===== src/rtl/sa_isa_pkg.sv =====
// sa_isa_pkg: shared definitions for the instruction-memory interface.
// The host-side writer (inst_writer) and the fetch/decode stage both import it.
// Contents:
//   - instruction field widths and bit positions of the packed word
//   - opcode constants (LD, ST, GEMM, DRAINSYS) and a legality helper
//   - writer FSM state type
//   - FIFO entry layout {word, last, kill}
package sa_isa_pkg;

    localparam int INST_W      = 16;
    localparam int OPCODE_W    = 4;
    localparam int BUF_ID_W    = 2;
    localparam int MEM_LOC_W   = 10;

    localparam int MEM_LOC_LSB = 0;
    localparam int BUF_ID_LSB  = MEM_LOC_LSB + MEM_LOC_W;
    localparam int OPCODE_LSB  = BUF_ID_LSB + BUF_ID_W;

    localparam logic [OPCODE_W-1:0] OP_LD       = 4'b0010;
    localparam logic [OPCODE_W-1:0] OP_ST       = 4'b0011;
    localparam logic [OPCODE_W-1:0] OP_GEMM     = 4'b0100;
    localparam logic [OPCODE_W-1:0] OP_DRAINSYS = 4'b0101;

    typedef enum logic [1:0] {
        ST_IDLE = 2'd0,
        ST_LOAD = 2'd1,
        ST_DONE = 2'd2,
        ST_ERR  = 2'd3
    } wr_state_t;

    typedef struct packed {
        logic [INST_W-1:0] word;
        logic              last;
        logic              kill;
    } inst_entry_t;

    function automatic logic is_legal_opcode(input logic [OPCODE_W-1:0] op);
        return (op == OP_LD) || (op == OP_ST) || (op == OP_GEMM) || (op == OP_DRAINSYS);
    endfunction

endpackage


===== src/rtl/inst_wr_fifo.sv =====
// inst_wr_fifo: synchronous FIFO with registered storage and exact full/empty.
// Ports:
//   clk, rst       clock, asynchronous active-high reset (pointers only)
//   flush          discard all entries (wins over push/pop)
//   push/push_data write one entry when not full
//   pop/pop_data   pop_data shows the head entry; pop removes it when not empty
//   full, empty    exact occupancy flags
module inst_wr_fifo #(
    parameter int WIDTH = 18,
    parameter int DEPTH = 4
) (
    input  logic             clk,
    input  logic             rst,
    input  logic             flush,
    input  logic             push,
    input  logic [WIDTH-1:0] push_data,
    input  logic             pop,
    output logic [WIDTH-1:0] pop_data,
    output logic             full,
    output logic             empty
);

    localparam int AW = $clog2(DEPTH);

    logic [WIDTH-1:0] mem [DEPTH];
    // One extra pointer bit distinguishes full from empty when indices match.
    logic [AW:0]      wr_ptr;
    logic [AW:0]      rd_ptr;

    assign empty    = (wr_ptr == rd_ptr);
    assign full     = (wr_ptr[AW] != rd_ptr[AW]) && (wr_ptr[AW-1:0] == rd_ptr[AW-1:0]);
    assign pop_data = mem[rd_ptr[AW-1:0]];

    always_ff @(posedge clk or posedge rst) begin
        if (rst) begin
            wr_ptr <= '0;
            rd_ptr <= '0;
        end else if (flush) begin
            wr_ptr <= '0;
            rd_ptr <= '0;
        end else begin
            if (push && !full)
                wr_ptr <= wr_ptr + 1'b1;
            if (pop && !empty)
                rd_ptr <= rd_ptr + 1'b1;
        end
    end

    always_ff @(posedge clk) begin
        if (push && !full && !flush)
            mem[wr_ptr[AW-1:0]] <= push_data;
    end

endmodule


===== src/rtl/inst_writer.sv =====
// inst_writer: producer side of the instruction-memory interface.
// Accepts {opcode, buf_id, mem_loc, last} over valid/ready, packs each into an
// INST_WIDTH word, buffers it in inst_wr_fifo and writes it to instruction
// memory at consecutive addresses starting from 0.
// Ports:
//   clk, rst                      clock, asynchronous active-high reset
//   start, clear                  begin a program (IDLE only) / abort to IDLE
//   in_valid/in_ready, in_*       instruction input handshake and fields
//   mem_wr_valid/ready/addr/data  instruction-memory write port
//   prog_done, prog_len           completion flag and words written
//   overflow                      program longer than INST_MEMORY_SIZE
//   err_illegal                   illegal opcode seen
// Build option: define INST_OPCODE_CHECK_EN to drop illegal opcodes (they are
// consumed but never written) and flag err_illegal; otherwise every opcode is
// written verbatim and err_illegal stays 0.
module inst_writer
    import sa_isa_pkg::*;
#(
    parameter int INST_WIDTH       = 16,
    parameter int INST_MEMORY_SIZE = 1024,
    parameter int OPCODE_WIDTH     = 4,
    parameter int BUF_ID_WIDTH     = 2,
    parameter int MEM_LOC_WIDTH    = 10,
    parameter int FIFO_DEPTH       = 4,
    parameter int ADDR_WIDTH       = $clog2(INST_MEMORY_SIZE)
) (
    input  logic                     clk,
    input  logic                     rst,
    input  logic                     start,
    input  logic                     clear,
    input  logic                     in_valid,
    output logic                     in_ready,
    input  logic [OPCODE_WIDTH-1:0]  in_opcode,
    input  logic [BUF_ID_WIDTH-1:0]  in_buf_id,
    input  logic [MEM_LOC_WIDTH-1:0] in_mem_loc,
    input  logic                     in_last,
    output logic                     mem_wr_valid,
    input  logic                     mem_wr_ready,
    output logic [ADDR_WIDTH-1:0]    mem_wr_addr,
    output logic [INST_WIDTH-1:0]    mem_wr_data,
    output logic                     prog_done,
    output logic [ADDR_WIDTH:0]      prog_len,
    output logic                     overflow,
    output logic                     err_illegal
);

    localparam int FIELD_W = OPCODE_WIDTH + BUF_ID_WIDTH + MEM_LOC_WIDTH;
    localparam int ENTRY_W = INST_WIDTH + 2;
    localparam logic [ADDR_WIDTH:0] MEM_SIZE = (ADDR_WIDTH + 1)'(INST_MEMORY_SIZE);

    wr_state_t           state_q;
    wr_state_t           state_d;
    logic [ADDR_WIDTH:0] acc_cnt;   // words accepted this program (incl. killed)
    logic [ADDR_WIDTH:0] wr_cnt;    // words written; doubles as write address
    logic                last_acc;
    logic                in_kill;
    logic                push;
    logic                pop;
    logic                wr_fire;
    logic                fifo_full;
    logic                fifo_empty;
    logic [ENTRY_W-1:0]  push_entry;
    logic [ENTRY_W-1:0]  head_entry;
    logic [INST_WIDTH-1:0] head_word;
    logic                head_last;
    logic                head_kill;

    function automatic logic [INST_WIDTH-1:0] pack_word(
        input logic [OPCODE_WIDTH-1:0]  op,
        input logic [BUF_ID_WIDTH-1:0]  buf_id,
        input logic [MEM_LOC_WIDTH-1:0] loc
    );
        logic [INST_WIDTH-1:0] w;
        w = '0;
        w[FIELD_W-1:0] = {op, buf_id, loc};
        return w;
    endfunction

`ifdef INST_OPCODE_CHECK_EN
    logic err_q;
    assign in_kill     = !is_legal_opcode(OPCODE_W'(in_opcode));
    assign err_illegal = err_q;

    always_ff @(posedge clk or posedge rst) begin
        if (rst)
            err_q <= 1'b0;
        else if (clear || (state_q == ST_IDLE && start))
            err_q <= 1'b0;
        else if (push && in_kill)
            err_q <= 1'b1;
    end
`else
    assign in_kill     = 1'b0;
    assign err_illegal = 1'b0;
`endif

    // clear blocks acceptance in the same cycle so nothing lands in a flushed FIFO.
    assign in_ready = (state_q == ST_LOAD) && !fifo_full && !last_acc &&
                      (acc_cnt < MEM_SIZE) && !clear;
    assign push       = in_valid && in_ready;
    assign push_entry = {pack_word(in_opcode, in_buf_id, in_mem_loc), in_last, in_kill};

    inst_wr_fifo #(
        .WIDTH (ENTRY_W),
        .DEPTH (FIFO_DEPTH)
    ) u_fifo (
        .clk       (clk),
        .rst       (rst),
        .flush     (clear),
        .push      (push),
        .push_data (push_entry),
        .pop       (pop),
        .pop_data  (head_entry),
        .full      (fifo_full),
        .empty     (fifo_empty)
    );

    assign {head_word, head_last, head_kill} = head_entry;

    // Killed heads are discarded without presenting a write.
    assign mem_wr_valid = (state_q == ST_LOAD) && !fifo_empty && !head_kill;
    assign mem_wr_addr  = wr_cnt[ADDR_WIDTH-1:0];
    assign mem_wr_data  = head_word;
    assign wr_fire      = mem_wr_valid && mem_wr_ready;
    assign pop          = wr_fire || ((state_q == ST_LOAD) && !fifo_empty && head_kill);

    assign prog_done = (state_q == ST_DONE);
    assign overflow  = (state_q == ST_ERR);
    assign prog_len  = wr_cnt;

    always_ff @(posedge clk or posedge rst) begin
        if (rst)
            state_q <= ST_IDLE;
        else
            state_q <= state_d;
    end

    always_comb begin
        state_d = state_q;
        if (clear) begin
            state_d = ST_IDLE;
        end else begin
            case (state_q)
                ST_IDLE: if (start) state_d = ST_LOAD;
                ST_LOAD: begin
                    if (pop && head_last)
                        state_d = ST_DONE;
                    // Overflow is declared only once every accepted word has drained.
                    else if (acc_cnt == MEM_SIZE && !last_acc && fifo_empty)
                        state_d = ST_ERR;
                end
                default: state_d = state_q;
            endcase
        end
    end

    always_ff @(posedge clk or posedge rst) begin
        if (rst) begin
            acc_cnt  <= '0;
            wr_cnt   <= '0;
            last_acc <= 1'b0;
        end else if (clear) begin
            acc_cnt  <= '0;
            last_acc <= 1'b0;
        end else if (state_q == ST_IDLE && start) begin
            acc_cnt  <= '0;
            wr_cnt   <= '0;
            last_acc <= 1'b0;
        end else begin
            if (push) begin
                acc_cnt <= acc_cnt + 1'b1;
                if (in_last)
                    last_acc <= 1'b1;
            end
            if (wr_fire)
                wr_cnt <= wr_cnt + 1'b1;
        end
    end

endmodule


===== config.mk =====
export PLATFORM = asap7
export DESIGN_NAME = inst_writer
export DESIGN_NICKNAME = d
export VERILOG_FILES = /design/src/rtl/sa_isa_pkg.sv /design/src/rtl/inst_wr_fifo.sv /design/src/rtl/inst_writer.sv
export SDC_FILE = /design/constraint.sdc
export NUM_CORES = 1
export LEC_CHECK = 0
export BUFFER_PORTS_ARGS = -buffer_cell BUFx2_ASAP7_75t_R
export CAP_MARGIN = 10
export CORE_MARGIN = 1
export CORE_UTILIZATION = 59
export CORNER = BC
export DETAILED_ROUTE_END_ITERATION = 12
export GPL_TIMING_DRIVEN = 0
export HOLD_SLACK_MARGIN = 3.0
export PLACE_DENSITY_LB_ADDON = 0.2
export SYNTH_ARGS = -nofsm -noshare
export SYNTH_HDL_FRONTEND = slang
export SYNTH_SLANG_ARGS = --single-unit
export TNS_END_PERCENT = 5

===== constraint.sdc =====
# times in ps, capacitances in fF
create_clock -name clk -period 270 [get_ports clk]
set_input_delay 54 -clock clk [delete_from_list [all_inputs] [get_ports clk]]
set_output_delay 54 -clock clk [all_outputs]
set_load 2 [all_outputs]

==> key figures, run 1 <==
Final layout
  • Final nets: 674
  • # fillers: between 600 and 700
  • Fraction of layout cells with a size suffix above 1: a little over two fifths
  • Number of diodes: 0
  • Area occupied by multi-input gates: between 30 and 40 sq um
  • Area delta synth->final: 16.8%
  • Register area: ~32 sq um
  • Final Instance Area: roughly 86 sq um

Timing
  • Setup Skew: roughly 3.6 ps
  • Slew of the pin with the lowest slew margin: around 190 ps
  • Final hold violations: 0
  • # setup viols final: 0
  • Peak Freq: approximately 3.8 GHz
  • Worst rel slew slack: between 40% and 50%
  • Period minus WS final: about 270 ps
  • Crit share post-route: 98.5%
  • Max-slew violation count: 0
  • Final WS setup: ~4 ps
  • RSZ-0062 raised after global routing: true

Setup path
  • Flop2flop setup slack: ~39 ps
  • R2r endpoint: u_fifo.mem[1][13]
  • Worst-path fanout max: 19
  • Arr. time, crit path: 212 ps
  • Worst r2r src: u_fifo.rd_ptr[1]
  • Depth of the worst register-to-register path: 8
  • Req. time, crit path: ~220 ps
  • Largest stage delay on the critical path: 53 ps
  • CP endpoint kind: output pin
  • Crit-path slowest cell: DFFASRHQNx1
  • Startpoint Class: flop
  • Crit path cell chain: BUFx6f -> BUFx4f -> OR2x2 -> OAI21x1 -> AO21x1 -> BUFx2
  • Critical path class: flop to output pin

Drt
  • M4 WL: about 110 um
  • WL M2: 554 um
  • WL M3: a little over 700 um
  • DRT Pass-1 Iters: 4
  • Detailed Route WL: approximately 1400 um
  • Avg Vias per Cell: just under 7
  • DR vias: around 5.1k
  • DRT antenna net count: 0
  • Post-route DRC violation count: 0
  • Drt initial violations: 106
  • Post-DR wirelength/cell: about 1.9 um

Die
  • Die Wd: between 10 and 15 um
  • Core ar.: between 100 and 150 sq um
  • Initial Util: roughly three fifths
  • DIE AREA: between 150 and 200 sq um
  • Io pins: 65
  • Chip height: between 10 and 15 um
  • # rows: between 40 and 50

Place
  • Gpl congestion: a little over 0.5
  • Setup WS pre-CTS: about 14 ps
  • # port buffers: 63
  • Post-Place Cell Area: a little over 80 sq um
  • DP HPWL: 995 um

Power and ir drop
  • Sw Share: slightly below 30%
  • Combinational power share: approximately 22%
  • NetSw: between 0.3 and 0.4 mW
  • Lkg Pwr: ~56 nW
  • Clock power share: between 30% and 40%
  • Part of the power in registers: between 40% and 50%
  • PwrDens: between 15000 and 20000 nW/um^2
  • Power Internal: 0.935 mW
  • Total power: 1.33 mW
  • Worst VDD drop: approximately 0.0074 V

CTS
  • Root buf cell: BUFx4
  • Sink Count: 99
  • Hold_buf cts: 0
  • Clock tree buffer depth: 2
  • H-tree depth reported by CTS: 3
  • CTS tree: done
  • Cts bufs inserted: 9
  • Clock Latency Late Sink: approximately 50 ps
  • Worst-path clk slew: ~23 ps

GRT
  • Number of global-route vias before repair: a little under 5k
  • Largest net degree at the start of global routing: 32
  • GRT overflow: 0
  • First-pass GRT wire length: around 2300 um
  • Total GRT Usage: approximately a tenth

Yosys
  • Synth area leaders: DFFHQNx1 27%, DFFASRHQNx1 16%, NAND2x1 11%
  • Post-synthesis sequential area ratio: between 40% and 50%
  • Synth Instances: approximately 540
  • Cell with the most instances after synthesis: NAND2x1
  • Synth top area share: 27.0%
  • Synthesized area per cell: 0.135 sq um
  • Seq cells post-synth: 99
  • Mapped Area: between 70 and 80 sq um
  • Yosys warnings: 1
  • Yosys cell types: 32
  • Commonest cells post-synth: 90 x NAND2x1, 75 x OA21x2, 68 x DFFHQNx1, 47 x INVx1, 31 x DFFASRHQNx1
  • Asr flop ratio synth: about 31%
  • Primary FF master, synth: DFFHQNx1
  • Cell taking the most area after synthesis: DFFHQNx1

Run
  • Maxcap violations: 0

Worst hold path
  • Hold Crit Class: input pin to flop
  • Min-Delay Path Depth: 2
  • Hold_sp: clear
  • Min-Delay Endpoint: state_q[0]

Status
  • Status: finished, final reports clean
[worst max-delay path: cells and delay by family, from the launching register on]
| kind | cells | cell delay (ps) |
|---|---|---|
| buf+inv | 3 | 55 |
| compound gates | 2 | 21 |
| simple gates | 1 | 24 |
| flops | 1 | 53 |
[layer usage]
| layer | track usage [%] | vias up | part of all wire [%] |
|---|---|---|---|
| M6 | 0 | 0 | 0 |
| M1 | - | 1993 | - |
| M2 | 22.7 | 2759 | 39 |
| M7 | 0 | - | 0 |
| M4 | 2.34 | 38 | 8.0 |
| M3 | 21.2 | 288 | 50 |
| M5 | 3.01 | 0 | 2.6 |
[power groups by stage]
stage / clock network [mW] / logic [mW] / registers [mW]
6_report: 0.407 / 0.294 / 0.628
5_1_grt: 0.426 / 0.309 / 0.632
4_1_cts: 0.412 / 0.294 / 0.628
3_5_place_dp: 0 / 0.292 / 0.647
3_3_place_gp: 0 / 0.288 / 0.645
2_1_floorplan: 0 / 0.225 / 0.642
[repair_timing]
item,in CTS,in global routing
endpoints found under the setup margin,16,16
gates cloned,0,1
gates resized for setup,16,14
setup buffers,2,3
[final cells by class]
class	count	share of cell area [%]
Inverter	48	2.57
Tie cell	32	1.63
Buffer	42	5.61
Timing Repair Buffer	69	5.98
Clock inverter	5	1.34
Sequential cell	99	36.8
Clock buffer	11	2.09
Tap cell	82	2.79
Multi-Input combinational cell	350	41.2
[stage by stage]
stage                     util, %  hold slack [ps]  cells  TNS [ps]
after floorplan                 -             36.9    572         0
final                        69.7             11.4    738         0
after CTS                    69.2             10.1    735         0
after detailed placement     66.4             39.6    717         0
after global placement       66.4             37.8    717         0
after global routing         69.7             8.98    738     -5.64
[sequential cells by signal, summed over array words and instances (netlist names)]
| name | flops |
|---|---|
| u_fifo.wr_ptr | 3 |
| u_fifo.rd_ptr | 3 |
| last_acc | 1 |
| u_fifo.mem | 68 |
| prog_len | 11 |
| acc_cnt | 11 |
| state_q | 2 |
[worst max-delay path by stage]
stage                     start               to  slack, ps  depth (start not counted)
3_5_place_dp   u_fifo.rd_ptr[0]  mem_wr_data[13]         14                          6
3_3_place_gp   u_fifo.rd_ptr[0]  mem_wr_data[14]         15                          6
2_1_floorplan  u_fifo.rd_ptr[0]  mem_wr_data[10]         54                          5
4_1_cts        u_fifo.rd_ptr[0]  mem_wr_data[13]        0.8                          6
5_1_grt        u_fifo.rd_ptr[1]  mem_wr_data[14]         -2                          6
6_report       u_fifo.rd_ptr[1]   mem_wr_data[6]          4                          6
[logic make-up after synthesis]
| logic type | share of synthesized area [%] |
|---|---|
| buf+inv | 8.80 |
| compound gates | 21.6 |
| xor+xnor | 3.71 |
| flops | 43.0 |
| other cells | 0.119 |
| simple gates | 22.8 |
[placed cells by master, fill, tap and decap left out, types with 5 or more instances in the layout]
cell type / instances
OR5x1: 9
XNOR2x2: 12
DFFHQNx1: 68
INVx1: 45
XOR2x2: 5
OA21x2: 75
TIEHIx1: 31
OR3x1: 5
AO21x1: 26
DFFASRHQNx1: 31
NAND2x1: 90
BUFx4: 9
BUFx3: 15
NOR2x1: 7
AND3x1: 14
AND4x1: 7
AND2x2: 18
BUFx2: 76
OAI21x1: 26
AND5x1: 9
OR2x2: 16
BUFx6f: 16
OA211x2: 19
Note: power is estimated with default switching activity, not from simulation.
==> run 2, diff against run 1 <==
--- a/config.mk
+++ b/config.mk
@@ -7,6 +7,7 @@
 export LEC_CHECK = 0
 export BUFFER_PORTS_ARGS = -buffer_cell BUFx2_ASAP7_75t_R
 export CAP_MARGIN = 10
+export CORE_ASPECT_RATIO = 1.1
 export CORE_MARGIN = 1
 export CORE_UTILIZATION = 59
 export CORNER = BC
==> run 2 against run 1 <==
Global-route usage grew 0.15 points. Count of clock-buffer cells in the layout decreased by 1. Fmax grew 0.55%. Hold slack worse by 0.67 ps. Critical endpoint is now mem_wr_valid. Highest routed layer unchanged.
==> key figures, run 2 (same netlist as run 1, synthesis figures left out) <==
Setup path
  • Largest stage delay on the critical path: 62 ps (+9 ps)
  • Top Family by Delay on Critical Path: flip-flops
  • Req. time, crit path: 216 ps (about the same)
  • Crit path cell chain: XOR2x2 -> OR3x1 -> AND3x1 -> BUFx2
  • Worst-path fanout max: 7 (-12)
  • WP buf/inv: 1 (-2)
  • Arr. time, crit path: 211 ps (about the same)
  • Critical path class: flop to output pin
  • Crit-path slowest cell: DFFASRHQNx1
  • Startpoint Class: flop
  • CP endpoint kind: output pin

CTS
  • Cts bufs inserted: 9 (unchanged)
  • Hold_buf cts: 0 (unchanged)
  • Sink Count: 99 (unchanged)
  • Root buf cell: BUFx4
  • Clock Latency Late Sink: 51 ps (about the same)
  • Worst-path clk slew: 24 ps (about the same)
  • Clock tree buffer depth: 2 (unchanged)
  • CTS tree: done
  • H-tree depth reported by CTS: 3 (unchanged)

Final layout
  • Commonest non-fill, non-tap cell in the layout: NAND2x1
  • Max reg flops: 68 (unchanged)
  • Area delta synth->final: 16.3%
  • Final nets: 672 (-0.30%)
  • Most frequent cells in the layout: 90 x NAND2x1, 77 x BUFx2, 75 x OA21x2, 68 x DFFHQNx1, 45 x INVx1
  • Non-filler cells, final: 740 (+0.27%)
  • Fraction of layout cells with a size suffix above 1: 41.7% (-0.48 points)
  • Number of diodes: 0 (unchanged)

Die
  • # rows: 43 (+4.9%)
  • DIE AREA: 173 sq um (about the same)
  • Chip height: 13.7 um (+4.1%)
  • Die Wd: 12.6 um (-3.9%)
  • Core ar.: 123 sq um (-0.21%)
  • Io pins: 65 (unchanged)
  • Initial Util: 59.8% (+0.13 points)

Drt
  • Drt initial violations: 80 (-25%)
  • DRT Pass-1 Iters: 3 (-1)
  • Post-DR wirelength/cell: 1.90 um (-0.27%)
  • Avg Vias per Cell: 6.94 (+0.87%)
  • Post-route DRC violation count: 0 (unchanged)
  • Detailed Route WL: 1410 um (unchanged)
  • DRT antenna net count: 0 (unchanged)
  • DR vias: 5136 (+1.1%)

Power and ir drop
  • PwrDens: 15200 nW/um^2 (-1.9%)
  • Lkg Pwr: 55.2 nW (-2.2%)
  • Worst VDD drop: 0.00824 V (+11%)

GRT
  • First-pass GRT wire length: 2310 um (+1.6%)
  • Number of global-route vias before repair: 4912 (+1.5%)
  • Total GRT Usage: 10.3% (+0.15 points)
  • GRT overflow: 0 (unchanged)
  • Largest net degree at the start of global routing: 32 (unchanged)

Place
  • Cell count after placement: 721 (+0.56%)
  • Gpl congestion: 0.508 (-0.90%)
  • # port buffers: 63 (unchanged)
  • DP HPWL: 993 um (-0.22%)

Timing
  • Worst rel slew slack: 41.8% (+1.8 points)
  • Max-slew violation count: 0 (unchanged)
  • Slew of the pin with the lowest slew margin: 186 ps (-5.78 ps)
  • Setup Skew: 3.83 ps (+0.221 ps)
  • Peak Freq: 3.78 GHz (+0.55%)
  • Post-Route Setup TNS: 0 ps (unchanged)
  • RSZ-0062 raised after global routing: false
  • Crit share post-route: 98.0% (-0.54 points)
  • Final hold violations: 0 (unchanged)
  • Period minus WS final: 265 ps (-1.46 ps)
  • # setup viols final: 0 (unchanged)

Run
  • Maxcap violations: 0 (unchanged)

Worst hold path
  • Hold Crit Class: input pin to flop

Status
  • Status: finished, final reports clean
[run 2: cell types whose count changed in the layout (fill, tap and decap cells not counted), sizes merged]
cell and delta:
CKINVDC +1, BUF -3
[run 2: worst paths after layout]
kind / endpoint / slack [ps] / cells past startpoint / start
worst max-delay path: mem_wr_valid / 5 / 4 / u_fifo.wr_ptr[0]
worst min-delay path: state_q[0] / 11 / 2 / clear
worst max register to register: u_fifo.mem[0][13] / 37 / 8 / state_q[1]
worst min register to register: prog_len[10] / 38 / 1 / prog_len[10]
max in group asynchronous: acc_cnt[2] / 191 / 2 / rst
min in group asynchronous: acc_cnt[9] / 46 / 2 / rst
[run 2: repair_timing]
action,in CTS,in global routing
setup buffers,4,0
endpoints found under the setup margin,16,16
pin swaps,0,0
gates resized for setup,15,6
[run 2: worst register-to-register path, delay by kind of cell, from the launching register on]
kind            cells  stage delay (ps)
compound gates      1               17
buf+inv             4               62
flops               1               45
simple gates        3              102
[run 2: cell type report]
class / instances / area [sq um]
Clock buffer: 10 / 1.36
Clock inverter: 6 / 1.53
Fill cell: 644 / 37.5
Tie cell: 32 / 1.40
Timing Repair Buffer: 67 / 4.94
Multi-Input combinational cell: 350 / 35.3
Buffer: 42 / 4.61
Inverter: 48 / 2.19
Sequential cell: 99 / 31.6
Tap cell: 86 / 2.51
[run 2: metrics by stage]
| stage | hold slack, ps | util, % | instance area, sq um | power (mW) | setup slack, ps |
|---|---|---|---|---|---|
| after floorplan | 36.9 | - | 74.7 | 0.866 | 53.9 |
| after global placement | 37.9 | 66.6 | 81.8 | 0.933 | 15.6 |
| after detailed placement | 38.0 | 66.6 | 81.8 | 0.938 | 14.6 |
| after CTS | 9.10 | 69.5 | 85.4 | 1.30 | 2.01 |
| after global routing | 8.97 | 69.5 | 85.4 | 1.34 | 0.568 |
| final | 10.8 | 69.5 | 85.4 | 1.30 | 5.41 |
[run 2: power by group]
part           internal (mW)  total, mW  switching, mW  leakage [nW]
clock network          0.154      0.377          0.223          1.76
logic                  0.168      0.292          0.124          41.1
registers              0.571      0.628         0.0567          12.3
[run 2: per-layer routing]
layer	wire [um]	share of wire [%]	track usage [%]
M2	516	37	22.5
M3	721	51	21.7
M4	130	9.2	2.32
M5	38	2.7	3.24
M6	0	0	0
M7	0	0	0
==> run 3, diff against run 2 <==
==> constraint.sdc (replaced) <==
# times in ps, capacitances in fF
create_clock -name clk -period 265 [get_ports clk]
set_input_delay 53 -clock clk [delete_from_list [all_inputs] [get_ports clk]]
set_output_delay 53 -clock clk [all_outputs]
set_load 2 [all_outputs]
==> run 3 against run 2 <==
Critical endpoint is now mem_wr_data[13]. Critical path type unchanged. Routed wire length up 0.57%. Non-clock buffer count rose by 2. Via count up 0.27%.
==> key figures, run 3 (same netlist as run 1, synthesis figures left out) <==
Setup path
  • Largest stage delay on the critical path: 49 ps (-12 ps)
  • WP buf/inv: 4 (+3)
  • Worst r2r src: state_q[1]
  • Worst-path fanout max: 11 (+4)
  • Critical path origin: u_fifo.rd_ptr[0]
  • CP endpoint kind: output pin
  • Startpoint Class: flop
  • Most used cell, CP: BUFx6f
  • Critical path class: flop to output pin
  • Top Family by Delay on Critical Path: buffers and inverters
  • Arr. time, crit path: 206 ps (-4 ps)
  • Crit path cell chain: BUFx6f -> INVx4 -> BUFx6f -> OA211x2 -> AO21x1 -> BUFx2
  • Crit-path slowest cell: DFFASRHQNx1
  • Req. time, crit path: 212 ps (-4 ps)

Power and ir drop
  • PwrDens: 15400 nW/um^2 (+1.5%)
  • Lkg Pwr: 56.0 nW (+1.5%)
  • Worst VDD drop: 0.00838 V (+1.7%)
  • Total power: 1.32 mW (+2.0%)

Drt
  • Post-DR wirelength/cell: 1.91 um (+0.30%)
  • Avg Vias per Cell: 6.94 (about the same)
  • Post-route DRC violation count: 0 (unchanged)
  • Drt initial violations: 130 (+63%)
  • DRT Pass-1 Iters: 4 (+1)
  • DR vias: 5150 (+0.27%)
  • Detailed Route WL: 1410 um (+0.57%)
  • DRT antenna net count: 0 (unchanged)

Timing
  • Period minus WS final: roughly 260 ps
  • Crit share post-route: a little over nine tenths
  • # setup viols final: 0 (unchanged)
  • Max-slew violation count: 0 (unchanged)
  • Final hold violations: 0 (unchanged)
  • Setup Skew: 3.41 ps (-0.424 ps)
  • Post-Route Setup TNS: 0 ps (unchanged)
  • Peak Freq: slightly below 4 GHz
  • Slew of the pin with the lowest slew margin: 183 ps (-2.82 ps)
  • RSZ-0062 raised after global routing: true
  • Worst rel slew slack: 42.7% (+0.88 points)

Final layout
  • Non-filler cells, final: 742 (+0.27%)
  • Number of diodes: 0 (unchanged)
  • # fillers: 645 (+0.16%)
  • Most frequent cells in the layout: 90 x NAND2x1, 77 x BUFx2, 75 x OA21x2, 68 x DFFHQNx1, 45 x INVx1
  • Area occupied by multi-input gates: 35.3 sq um (about the same)
  • Fraction of layout cells with a size suffix above 1: 42.2% (+0.48 points)
  • Utilization of the core after routing: 69.9% (+0.34 points)
  • Commonest non-fill, non-tap cell in the layout: NAND2x1
  • Register area: 31.6 sq um (unchanged)
  • Max reg flops: 68 (unchanged)
  • Final nets: 674 (+0.30%)
  • Area delta synth->final: 16.9%

Place
  • DP HPWL: 993 um (unchanged)
  • Cell count after placement: 721 (unchanged)
  • Gpl congestion: 0.508 (unchanged)
  • # port buffers: 63 (unchanged)

Die
  • Io pins: 65 (unchanged)
  • DIE AREA: 173 sq um (unchanged)
  • Initial Util: 59.8% (unchanged)
  • Chip height: 13.7 um (unchanged)
  • Die Wd: 12.6 um (unchanged)
  • Core ar.: 123 sq um (unchanged)
  • # rows: 43 (unchanged)

CTS
  • Worst-path clk slew: 24 ps (about the same)
  • Clock Latency Late Sink: 51 ps (about the same)
  • CTS tree: done
  • H-tree depth reported by CTS: 3 (unchanged)
  • Root buf cell: BUFx4
  • Sink Count: 99 (unchanged)
  • Clock tree buffer depth: 2 (unchanged)
  • Cts bufs inserted: 9 (unchanged)
  • Hold_buf cts: 0 (unchanged)

Worst hold path
  • Hold Crit Class: input pin to flop
  • Hold_sp: clear

GRT
  • Total GRT Usage: 10.3% (unchanged)
  • Largest net degree at the start of global routing: 32 (unchanged)
  • GRT overflow: 0 (unchanged)
  • First-pass GRT wire length: 2310 um (unchanged)
  • Number of global-route vias before repair: 4912 (unchanged)

Status
  • Status: finished, final reports clean

Run
  • Maxcap violations: 0 (unchanged)
run 3: worst register-to-register path, stage delays in order (launching register included):
cell,delay (ps)
DFFASRHQNx1,45
BUFx6f,18
INVx4,8
OR5x1,45
OR5x1,41
BUFx6f,18
BUFx6f,17
NAND2x1,17
OA21x2,17
run 3: path summary, 6_finish.rpt:
path | endpoint | slack [ps] | depth (start not counted)
worst max-delay path | mem_wr_data[13] | 6 | 6
worst min-delay path | state_q[0] | 10 | 2
worst max register to register | u_fifo.mem[0][13] | 32 | 8
worst min register to register | prog_len[10] | 38 | 1
max in group asynchronous | acc_cnt[2] | 190 | 2
min in group asynchronous | state_q[0] | 48 | 2
run 3: what timing repair did:
item,4_1_cts,5_1_grt
pin swaps,0,0
gates resized for setup,17,15
gates cloned,0,1
setup buffers,4,1
hold endpoints to repair,0,0
setup endpoints to repair,16,18
run 3: where the power goes:
part,leakage (nW),switching (mW),total [mW],internal [mW]
Clock,1.76,0.228,0.384,0.157
Combinational,41.9,0.127,0.300,0.172
Sequential,12.3,0.0574,0.639,0.582
Total,56.0,0.413,1.32,0.911
run 3: stage by stage:
step	hold slack (ps)	instance area (sq um)	setup slack (ps)
floorplan	36.9	74.7	49.9
CTS	8.10	85.5	0.129
detailed placement	38.0	81.8	10.6
global placement	37.9	81.8	11.6
finish	9.72	85.8	5.85
global route	7.91	85.8	-0.959
run 3: final cells by class:
| cell class | instances | area share (%) |
|---|---|---|
| tap | 86 | 2.92 |
| clock buffer | 10 | 1.58 |
| clock inverter | 6 | 1.78 |
| tie | 32 | 1.63 |
| sequential | 99 | 36.8 |
| inverter | 48 | 2.56 |
| timing repair buffer | 69 | 6.03 |
| buffer | 42 | 5.54 |
| multi-input combinational | 350 | 41.2 |
run 3: per-layer routing:
metal | track usage, % | routed length, um | vias to the layer above | share of wire [%]
M2 | 22.5 | 526 | 2808 | 37
M5 | 3.24 | 38 | 0 | 2.7
M7 | 0 | 0 | - | 0
M3 | 21.7 | 719 | 306 | 51
M4 | 2.32 | 129 | 43 | 9.1
M6 | 0 | 0 | 0 | 0
M1 | - | - | 1993 | -
